## src/rtl/fetch_pkg.sv

```systemverilog
// fetch_pkg: shared types and defaults for the instruction fetch stage
package fetch_pkg;
  localparam int unsigned PC_W = 64;
  localparam int unsigned INSTR_W = 32;
  localparam logic [PC_W-1:0] RESET_VECTOR_DEF = 64'h0;
  typedef struct packed {
    logic [PC_W-1:0]    pc;
    logic [INSTR_W-1:0] instr;
  } fetch_entry_t;
  typedef enum logic {RUN = 1'b0, FAULT = 1'b1} fetch_state_t;
endpackage

```

## src/rtl/fetch_fifo.sv

```systemverilog
// fetch_fifo: small register FIFO buffering fetched {pc, instr} entries
module fetch_fifo #(
  parameter int WIDTH = 96,
  parameter int DEPTH = 2
) (
  input  logic             clk_i,
  input  logic             arst_i,
  input  logic             push_i,
  input  logic             pop_i,
  input  logic             flush_i,
  input  logic [WIDTH-1:0] data_i,
  output logic             full_o,
  output logic             empty_o,
  output logic [WIDTH-1:0] head_o
);
  localparam int AW = $clog2(DEPTH);
  localparam int CW = AW + 1;
  logic [WIDTH-1:0] mem_q [DEPTH];
  logic [AW-1:0]    wr_q, rd_q;
  logic [CW-1:0]    cnt_q;
  // storage, pointers and occupancy; flush empties without touching storage
  always_ff @(posedge clk_i or posedge arst_i) begin
    if (arst_i) begin
      for (int i = 0; i < DEPTH; i++) mem_q[i] <= '0;
      wr_q  <= '0;
      rd_q  <= '0;
      cnt_q <= '0;
    end else if (flush_i) begin
      wr_q  <= '0;
      rd_q  <= '0;
      cnt_q <= '0;
    end else begin
      if (push_i) mem_q[wr_q] <= data_i;
      if (push_i) wr_q <= wr_q + AW'(1);
      if (pop_i) rd_q <= rd_q + AW'(1);
      cnt_q <= cnt_q + CW'(push_i) - CW'(pop_i);
    end
  end
  assign full_o  = cnt_q == CW'(DEPTH);
  assign empty_o = cnt_q == '0;
  assign head_o  = mem_q[rd_q];
endmodule

```

## src/rtl/fetch_unit.sv

```systemverilog
// fetch_unit: PC owner, imem address driver and instruction buffer for decode
module fetch_unit
  import fetch_pkg::*;
#(
  parameter int PC_WIDTH = 64,
  parameter int INSTR_WIDTH = 32,
  parameter int IMEM_ADDR_WIDTH = 10,
  parameter int FIFO_DEPTH = 2,
  parameter logic [PC_WIDTH-1:0] RESET_VECTOR = PC_WIDTH'(RESET_VECTOR_DEF)
) (
  input  logic                       i_clk,
  input  logic                       i_arst,
  output logic [IMEM_ADDR_WIDTH-1:0] o_imem_addr,
  input  logic [INSTR_WIDTH-1:0]     i_imem_data,
  input  logic                       i_redirect_valid,
  input  logic [PC_WIDTH-1:0]        i_redirect_pc,
  output logic                       o_instr_valid,
  input  logic                       i_instr_ready,
  output logic [INSTR_WIDTH-1:0]     o_instr,
  output logic [PC_WIDTH-1:0]        o_instr_pc,
  output logic                       o_fault
);
  localparam int EW = PC_WIDTH + INSTR_WIDTH;
  fetch_state_t state_q, state_d;
  logic [PC_WIDTH-1:0] pc_q, pc_d;
  logic push, pop, full, empty, fault;
  logic [EW-1:0] head;
  // state and pc registers
  always_ff @(posedge i_clk or posedge i_arst) begin
    if (i_arst) begin
      state_q <= RUN;
      pc_q    <= RESET_VECTOR;
    end else begin
      state_q <= state_d;
      pc_q    <= pc_d;
    end
  end
  // next state: any redirect reloads the pc, alignment picks RUN or FAULT
  always_comb begin
    state_d = i_redirect_valid ? (i_redirect_pc[1:0] == 2'b00 ? RUN : FAULT) : state_q;
    pc_d    = i_redirect_valid ? i_redirect_pc : push ? pc_q + PC_WIDTH'(4) : pc_q;
  end
  // outputs: fetch only while running and not redirecting, keep one slot per pop
  always_comb begin
    fault = state_q == FAULT;
    pop   = !empty && i_instr_ready;
    push  = !i_redirect_valid && !fault && (!full || pop);
  end
  fetch_fifo #(.WIDTH(EW), .DEPTH(FIFO_DEPTH)) u_fifo (
    .clk_i  (i_clk),
    .arst_i (i_arst),
    .push_i (push),
    .pop_i  (pop),
    .flush_i(i_redirect_valid),
    .data_i ({pc_q, i_imem_data}),
    .full_o (full),
    .empty_o(empty),
    .head_o (head)
  );
  assign o_imem_addr   = pc_q[IMEM_ADDR_WIDTH-1:0];
  assign o_instr_valid = !empty;
  assign o_instr       = head[INSTR_WIDTH-1:0];
  assign o_instr_pc    = head[EW-1:INSTR_WIDTH];
  assign o_fault       = fault;
endmodule

```

## config.mk

```make
export PLATFORM = ihp-sg13g2
export DESIGN_NAME = fetch_unit
export DESIGN_NICKNAME = d
export VERILOG_FILES = /design/src/rtl/fetch_pkg.sv /design/src/rtl/fetch_fifo.sv /design/src/rtl/fetch_unit.sv
export SDC_FILE = /design/constraint.sdc
export NUM_CORES = 1
export LEC_CHECK = 0
export BUFFER_PORTS_ARGS = -buffer_cell sg13g2_buf_2
export CORE_UTILIZATION = 57
export CTS_BUF_LIST = sg13g2_buf_4 sg13g2_buf_8 sg13g2_buf_16
export CTS_CLUSTER_SIZE = 5
export DETAILED_ROUTE_END_ITERATION = 12
export MAX_ROUTING_LAYER = Metal4
export PLACE_DENSITY = 0.79
export SYNTH_ARGS = -nofsm -noshare
export SYNTH_HDL_FRONTEND = slang
export SYNTH_HIERARCHICAL = 1
export SYNTH_SLANG_ARGS = --single-unit
```

## constraint.sdc

```tcl
create_clock -name i_clk -period 5.9 [get_ports i_clk]
set_input_delay 1.18 -clock i_clk [delete_from_list [all_inputs] [get_ports i_clk]]
set_output_delay 1.18 -clock i_clk [all_outputs]
set_load 0.03 [all_outputs]
```

==> impl_metrics.toml, run 1 <==
[clocking]
path_clk_slew_ps = 20
clk_latency_ps = 330
cts_setup_buffers = 0
postCtsHoldBufs = 0
root_buffer = "buf_8"
cts.path.max_buffers = 3
cts_buffers = 62
cts_tree = "done"
cts.sinks = 261
htreeDepth = 3
cts_resized = 0

[yosys]
synth_cell_types = 32
post-synth-top-area-cell = "dfrbpq_1"
ys.flop_type = "dfrbpq_1"
yosys_warnings = 4
synthTopCellsByArea = "dfrbpq_1, mux2_1, nand2_1, o21ai_1, xnor2_1"
muxShareOfSynthArea_pct = 23.6
ys_ff_latch = 261
synth_comb_area_leader = "multiplexers"
yosysTopAreaCellShare_pct = 56.4
synth-compound-area-share_pct = 3.68
syn_area_um2 = 22700
seq_area_frac_synth_pct = 56.4
syn-num-nets = 1099
synthCells = 999
synth-xor-area-share_pct = 2.43
synthSimpleGateAreaFrac_pct = 8.91
syn_area_per_cell_um2 = 22.7

[setup_path]
arrival_ps = 2070
cpMostUsedCell = "buf_1"
crit_path_start_kind = "flip-flop"
path_cells = "buf_1 > buf_1 > buf_1 > buf_1 > mux2_1 > buf_2"
cp_slowest_cell = "dfrbpq_1"
worstSetupPathType = "reg -> out"
worstSetupEndpointType = "output pin"
crit_fanout = 8
critPathMaxStageDelay_ps = 310
required_ps = 4720

[global_route]
grt_pass1_vias = 8995
grt_pass1_wl_um = 64700
antenna_found_initial = 0
overflow = 0
track_usage_pct = 13.8
grt_max_degree = 9

[detailed_routing]
wl_um = 41900
dr.pass1.iters = 4
via_per_inst = 6.31
drc = 0
ant_nets = 0
vias = 8305
drtIter0Drc = 325
routedWlPerCell_um = 31.8

[layout]
multiInputGateArea_um2 = 8760
final_layout_size_suffix_gt1_share_pct = 21.0
final_common_cell = "mux2_1"
area_growth_pct = 19.9
register_area_um2 = 12800
diodes = 0
fin_nets = 1414
fillerInstances = 1639
final_cell_mix = "mux2_1, dfrbpq_1, buf_2"

[sta]
hold_viol_final = 0
maxSlewHeadroom_pct = 81.4
tns_ps = 0
drv_fanout = 0
min_period_ps = 3250
setup_viol = 0
fmax_ghz = 0.308
worst_slew_pin_slew_ps = 466
slew_violations = 0
fin_worst_skew_ps = 6.84
post-route-period-util_pct = 55.0
rsz0062_at_grt = "no"
setup_ws_ps = 2650

[flow_run]
max_cap_viol_count = 0

[floorplan]
core_um2 = 39200
die_area_um2 = 55000
chipWidth_um = 234
tapCellCount = 0
row_count = 52
io_pins = 208
fp.dieH_um = 234
initial_utilization_pct = 57.9

[placement]
numPortBuffers = 207
dpl.hpwl_um = 32500
place_ws_ps = 2590
place_congestion = 0.681

[outcome]
run_status = "finished, final reports clean"

[power]
p_sw_w = 0.00159
power.internal_w = 0.00529
p_comb_share_pct = 22.0
powerDensity_nw_per_um2 = 253
seq_power_share_pct = 47.5
clkPwrFrac_pct = 30.5
p_leak_nw = 982
swShare_pct = 23.1
vdd_drop_max_v = 0.00291

[min_path]
hp-class = "reg -> reg"
[flip-flops by register name, summed over array words and instances, names as in the netlist]
name	flops
pc_q	64
u_fifo/wr_q	1
o_fault	1
u_fifo/rd_q	1
u_fifo/cnt_q	2
u_fifo/mem_q	192
[Yosys cell counts, types with 11 or more instances]
cell	number
dfrbpq_1	261
nand2_1	70
buf_8	11
nor2b_1	11
nor3_1	16
nor4_1	11
buf_2	14
nand4_1	18
inv_1	26
mux2_1	295
nand3_1	31
xor2_1	12
buf_1	32
a21oi_1	11
xnor2_1	26
o21ai_1	54
nor2_1	23
[power groups by stage]
stage | Clock [W] | Sequential [W] | Combinational (W)
global route | 0.00218 | 0.00331 | 0.00162
detailed placement | 0 | 0.00329 | 0.00153
global placement | 0 | 0.00327 | 0.00151
CTS | 0.00211 | 0.00327 | 0.00154
finish | 0.00210 | 0.00327 | 0.00152
floorplan | 0 | 0.00323 | 0.00111
[logic make-up after synthesis]
kind of cell | count (synthesis)
AOI/OAI and AO/OA | 85
xor gates and xnor gates | 38
buffers and inverters | 98
DFF | 261
muxes | 295
and+or+nand+nor | 222
[worst paths after layout]
path,slack (ps),start,depth (start not counted),end
max,2650,u_fifo/rd_q$_DFFE_PP0P_,6,o_instr_pc[51]
min,310,u_fifo/mem_q[71]$_DFFE_PP0P_,1,u_fifo/mem_q[71]$_DFFE_PP0P_
max reg2reg,3430,u_fifo/cnt_q[0]$_DFF_PP0_,11,u_fifo/mem_q[7]$_DFFE_PP0P_
min reg2reg,310,u_fifo/mem_q[71]$_DFFE_PP0P_,1,u_fifo/mem_q[71]$_DFFE_PP0P_
max in group asynchronous,3380,i_arst,7,u_fifo/mem_q[6]$_DFFE_PP0P_
min in group asynchronous,1240,i_arst,2,u_fifo/mem_q[56]$_DFFE_PP0P_
[stage by stage]
step                      instances  cell area, um2  power, W  util (%)  hold WS (ps)
after global routing           1317           27200   0.00712      69.4           320
after floorplan                 999           22700   0.00434         -           299
after global placement         1250           24400   0.00479      62.3           308
after detailed placement       1250           24400   0.00481      62.3           309
final                          1317           27200   0.00688      69.4           313
after CTS                      1317           27200   0.00692      69.4           317
[layer usage]
| layer | share of wire [%] | wire length [um] | global-route usage, % | vias up |
|---|---|---|---|---|
| Metal5 | 0 | 0 | - | - |
| Metal4 | 1.7 | 702 | 0.0712 | 0 |
| Metal3 | 47 | 19600 | 16.8 | 118 |
| Metal2 | 52 | 21600 | 23.8 | 3802 |
| Metal1 | - | - | - | 4385 |
[cell type report]
type	instances	area share, %
repair buffers	323	10.0
multi-input cells	640	32.2
flip-flops and latches	261	47.0
clock inverters	1	0.0200
clock buffers	66	10.2
inverters	26	0.521
[worst max-delay path, delay by kind of cell, from the launching register on]
| family | cells | cell delay, ps |
|---|---|---|
| DFF | 1 | 310 |
| muxes | 1 | 240 |
| buffers and inverters | 5 | 1180 |
(Power assumes the default switching activity.)
==> inputs of run 2 (changes only) <==
- ABC_AREA: unset -> 1
- CORE_UTILIZATION: 57 -> 52
- PLACE_DENSITY: 0.79 -> 0.76
- clock period: 5.9 -> 2.9 ns (I/O delays scaled with it)
==> run 2 against run 1 <==
- sequential cell count unchanged
- final area increased by 4.3%
- combinational power increased by 97%
- first-iteration DRC count increased by 71%
- power increased by 110%
- register-to-register slack got worse by 3200 ps
- clock-buffer cell count unchanged
- hold slack got worse by 27 ps
- largest power group unchanged
==> impl_metrics.toml, run 2 <==
[outcome]
run_status = "finished, final reports clean"

[layout]
diodes = 0
top_register = "u_fifo/mem_q"
reg_top3 = "u_fifo/mem_q: 192 flops, pc_q: 64 flops, u_fifo/cnt_q: 2 flops"
fin_nets = 1853
post-route-util_pct = 62.8
fin_area_um2 = 28300
final_layout_size_suffix_gt1_share_pct = 17.4
largest_register_ffs = 192
final_cell_mix = "nand2_1, o21ai_1, dfrbpq_1"
area_growth_pct = 19.7
final_common_cell = "nand2_1"

[global_route]
antenna_found_initial = 0
track_usage_pct = 14.1
grt_max_degree = 9
grt_pass1_wl_um = 75100
grt_pass1_vias = 11100
overflow = 0

[yosys]
ys.flop_type = "dfrbpq_1"
synthTopCellsByArea = "dfrbpq_1, o21ai_1, nand2_1, mux2_1, inv_1"
syn-num-nets = 1504
synth_cell_types = 32
synthTopCellsByCount = "nand2_1, o21ai_1, dfrbpq_1"
synth_most_common_cell = "nand2_1"
syn_area_per_cell_um2 = 16.9
yosys_warnings = 4
yosysTopAreaCellShare_pct = 54.0
post-synth-top-area-cell = "dfrbpq_1"
syn_area_um2 = 23700
ys_ff_latch = 261
synthCells = 1404
seq_area_frac_synth_pct = 54.0

[sta]
slew_violations = 0
min_period_ps = 2650
drv_fanout = 0
setup_viol = 0
maxSlewHeadroom_pct = 83.4
rsz0062_at_grt = "no"
fmax_ghz = 0.378
worst_slew_pin_slew_ps = 416
fin_worst_skew_ps = 7.63
fin_hold_ws_ps = 286
post-route-period-util_pct = 91.3
hold_viol_final = 0
tns_ps = 0

[setup_path]
worstSetupPathType = "reg -> reg"
cp_slowest_cell = "nand4_1"
arrival_ps = 2850
path_cells = "nand2_2 > nor3_2 > nand4_1 > buf_2 > nor3_2 > nand4_1 > buf_1 > nor2_1 > nand2_1 > nor4_1 > and3_1 > nand2_1 > nor3_1 > a21oi_1 > nor3_1 > o21ai_1"
required_ps = 3100
worstSetupEndpointType = "flip-flop"
crit_fanout = 7
crit_path_start_kind = "flip-flop"
critPathMaxStageDelay_ps = 230

[clocking]
htreeDepth = 3
cts.path.max_buffers = 3
cts_buffers = 62
cts_tree = "done"
cts.sinks = 261
postCtsHoldBufs = 0
path_clk_slew_ps = 20
cts_resized = 0
root_buffer = "buf_8"
clk_latency_ps = 330

[power]
powerDensity_nw_per_um2 = 503
p_sw_w = 0.00350
p_comb_share_pct = 21.0
power.internal_w = 0.0108
vdd_drop_max_v = 0.00704
seq_power_share_pct = 49.0
p_leak_nw = 1260
clkPwrFrac_pct = 30.0
swShare_pct = 24.5

[placement]
place_congestion = 0.655
placed_cell_area_um2 = 25500
numPortBuffers = 207
dpl.hpwl_um = 37500

[detailed_routing]
dr.pass1.iters = 5
wl_um = 48700
vias = 10700
ant_nets = 0
via_per_inst = 6.12
drtIter0Drc = 555
drc = 0
routedWlPerCell_um = 27.8

[floorplan]
tapCellCount = 0
initial_utilization_pct = 52.5
io_pins = 208
chipWidth_um = 248
die_area_um2 = 61700
row_count = 56
fp.dieH_um = 248
core_um2 = 45100

[min_path]
hp-class = "reg -> reg"

[flow_run]
max_cap_viol_count = 0
-- run 2: area by class of cell --
type	count	area (um2)
fill	2237	16800
multi-input combinational	877	8670
sequential	261	12800
clock buffer	66	2780
inverter	174	960
clock inverter	1	5.44
timing repair buffer	377	3150
-- run 2: critical path, delay by kind of cell, from the launching register on --
family / cells / cell delay, ps
simple gates: 12 / 1820
compound gates: 2 / 180
buf+inv: 2 / 310
flops: 1 / 220
-- run 2: per-stage QoR --
stage / total power, W / setup slack [ps] / instances
after global routing: 0.0148 / 34.0 / 1756
after global placement: 0.00992 / 260 / 1685
after CTS: 0.0143 / 111 / 1752
after floorplan: 0.00902 / 424 / 1404
after detailed placement: 0.0100 / 117 / 1685
final: 0.0143 / 254 / 1756
-- run 2: power by group through the flow --
stage	sequential, W	combinational [W]	clock [W]
2_1_floorplan	0.00688	0.00213	0
3_5_place_dp	0.00702	0.00299	0
6_report	0.00700	0.00299	0.00428
5_1_grt	0.00710	0.00326	0.00444
3_3_place_gp	0.00698	0.00293	0
4_1_cts	0.00700	0.00302	0.00430
-- run 2: logic make-up (layout without fill, tap and decap cells) --
kind of cell	after synthesis	in the layout	synth area share, %
AOI/OAI and AO/OA	345	345	13.8
xor gates and xnor gates	29	29	1.78
buffers and inverters	266	618	9.36
DFF	261	261	54.0
muxes	96	96	7.36
and+or+nand+nor	407	407	13.7
-- run 2: layer usage --
layer	up-vias	routed length (um)	global-route usage [%]
Metal1	5547	-	-
Metal2	4974	24400	23.9
Metal3	228	23100	17.3
Metal4	0	1280	0.359
Metal5	-	0	-
-- run 2: timing repair --
item / in CTS / in global routing
setup buffers: 0 / 4
endpoints found under the hold margin: 0 / 0
endpoints found under the setup margin: 0 / 17
-- run 2: final timing paths --
path / startpoint / to / slack [ps] / cells after the start
min in group asynchronous: i_arst / u_fifo/mem_q[79]$_DFFE_PP0P_ / 610 / 2
max in group asynchronous: i_arst / u_fifo/mem_q[110]$_DFFE_PP0P_ / 1510 / 6
min: u_fifo/mem_q[185]$_DFFE_PP0P_ / u_fifo/mem_q[185]$_DFFE_PP0P_ / 290 / 2
max reg2reg: pc_q[3]$_DFFE_PP0P_ / pc_q[60]$_DFFE_PP0P_ / 250 / 16
min reg2reg: u_fifo/mem_q[185]$_DFFE_PP0P_ / u_fifo/mem_q[185]$_DFFE_PP0P_ / 290 / 2
max: pc_q[3]$_DFFE_PP0P_ / pc_q[60]$_DFFE_PP0P_ / 250 / 16
==> inputs of run 3 (changes only) <==
- CORE_UTILIZATION: 52 -> 62
- PLACE_DENSITY: 0.76 -> 0.95
- SKIP_CTS_REPAIR_TIMING: unset -> 1
- clock period: 2.9 -> 3.4 ns (I/O delays scaled with it)
==> run 3 against run 2 <==
- power decreased by 13%
- routed wire length is 15% higher
- final cell count fell by 0.34%
- non-clock buffer count is 6 lower
- highest routed layer unchanged
- hold slack lost 0.82 ps
- critical path type unchanged
- register-to-register slack gained 210 ps
- sequential power is 14% lower
- setup slack gained 210 ps
==> impl_metrics.toml, run 3 (same netlist as run 2, synthesis figures left out) <==
[global_route]
grt_max_degree = 9
grt_pass1_vias = 11900
antenna_found_initial = 0
grt_pass1_wl_um = 87600
track_usage_pct = 19.1
overflow = 0

[floorplan]
fp.dieH_um = 230
die_area_um2 = 53100
chipWidth_um = 230
io_pins = 208
initial_utilization_pct = 63.0
tapCellCount = 0
row_count = 51
core_um2 = 37600

[sta]
hold_viol_final = 0
slew_violations = 0
fmax_ghz = 0.341
rsz0062_at_grt = "no"
post-route-period-util_pct = 86.3
tns_ps = 0
setup_viol = 0
drv_fanout = 0
fin_worst_skew_ps = 11.4
worst_slew_pin_slew_ps = 396
maxSlewHeadroom_pct = 84.2
min_period_ps = 2940

[layout]
fillerInstances = 1415
reg_top3 = "u_fifo/mem_q: 192 flops, pc_q: 64 flops, u_fifo/cnt_q: 2 flops"
top_register = "u_fifo/mem_q"
multiInputGateArea_um2 = 8670
post-route-util_pct = 75.3
final_layout_size_suffix_gt1_share_pct = 16.9
area_growth_pct = 19.4
final_common_cell = "nand2_1"
fin_area_um2 = 28300
final_cell_mix = "nand2_1, o21ai_1, dfrbpq_1"
largest_register_ffs = 192
fin_nets = 1847
diodes = 0
register_area_um2 = 12800

[setup_path]
reg2reg_depth = 14
cp_slowest_cell = "nand4_1"
worstSetupPathType = "reg -> reg"
crit_buf_inv = 1
path_depth = 14
crit_fanout = 5
crit_path_start_kind = "flip-flop"
worstSetupEndpointType = "flip-flop"
r2r-start = "pc_q[2]$_DFFE_PP0P_"
arrival_ps = 3130
cp_top_family = "simple AND/OR/NAND/NOR gates"
critPathMaxStageDelay_ps = 320
path_cells = "nand2_2 > nor3_2 > nand4_1 > nor3_2 > nand4_1 > nor3_2 > nand4_1 > nor3_2 > nand4_1 > buf_1 > nor3_1 > xnor2_1 > o21ai_1 > o21ai_1"
rrSetupSlack_ps = 460
required_ps = 3600
r2r_end = "pc_q[53]$_DFFE_PP0P_"

[detailed_routing]
metal4_length_um = 4340
routedWlPerCell_um = 32.1
drtIter0Drc = 1111
dr.pass1.iters = 5
wl_um = 56100
via_per_inst = 6.82
ant_nets = 0
metal2_length_um = 27800
vias = 11900
metal3_length_um = 23900
drc = 0

[outcome]
run_status = "finished, final reports clean"

[min_path]
min_to = "u_fifo/mem_q[134]$_DFFE_PP0P_"
hold_start = "u_fifo/mem_q[134]$_DFFE_PP0P_"
whs_path_depth = 2
hp-class = "reg -> reg"

[clocking]
root_buffer = "buf_8"
htreeDepth = 3
path_clk_slew_ps = 20
cts_buffers = 62
clk_latency_ps = 330
cts.sinks = 261
cts.path.max_buffers = 3
cts_tree = "done"

[placement]
numPortBuffers = 207
placed_cell_area_um2 = 25500
place_congestion = 0.678
dpl.hpwl_um = 38900

[power]
p_leak_nw = 833
powerDensity_nw_per_um2 = 438
vdd_drop_max_v = 0.00889

[flow_run]
max_cap_viol_count = 0
[run 3: cell types whose count changed in the layout (fill, tap and decap cells not counted), sizes merged]
cell  before  now
buf      443  437
[run 3: layer usage]
metal,global-route usage (%),part of all wire [%],up-vias
Metal1,-,-,5535
Metal5,-,0,-
Metal4,1.09,7.7,0
Metal2,35.3,50,5693
Metal3,20.6,43,714
[run 3: worst max-delay path by stage]
stage	startpoint	slack, ps	end
after CTS	pc_q[4]$_DFFE_PP0P_	520	pc_q[52]$_DFFE_PP0P_
after floorplan	i_arst	820	u_fifo/cnt_q[0]$_DFF_PP0_
final	pc_q[2]$_DFFE_PP0P_	460	pc_q[53]$_DFFE_PP0P_
after global routing	pc_q[4]$_DFFE_PP0P_	190	pc_q[63]$_DFFE_PP0P_
after detailed placement	pc_q[4]$_DFFE_PP0P_	650	pc_q[53]$_DFFE_PP0P_
after global placement	pc_q[3]$_DFFE_PP0P_	840	pc_q[51]$_DFFE_PP0P_
[run 3: stage by stage]
step           hold WS [ps]  setup slack, ps  total power (W)  instances
5_1_grt                 302              189           0.0128       1750
6_report                285              464           0.0124       1750
2_1_floorplan           266              824          0.00769       1404
3_3_place_gp            277              839          0.00842       1683
4_1_cts                 288              523           0.0123       1750
3_5_place_dp            280              650          0.00857       1683
[run 3: cell type report]
type                            count  share of cell area (%)
Sequential cell                   261                    45.2
Multi-Input combinational cell    877                    30.7
Timing Repair Buffer              371                    10.9
Clock buffer                       66                    9.82
Inverter                          174                    3.39
Clock inverter                      1                  0.0193
[run 3: tightest hold or removal path, delay by kind of cell (launching register included)]
kind            cells  cell delay (ps)
compound gates      1               40
flops               1              170
simple gates        1               40
[run 3: power by group]
part           total (W)  switching (W)  internal, W
logic            0.00266        0.00163      0.00103
clock network    0.00368        0.00109      0.00259
registers        0.00603       0.000464      0.00557
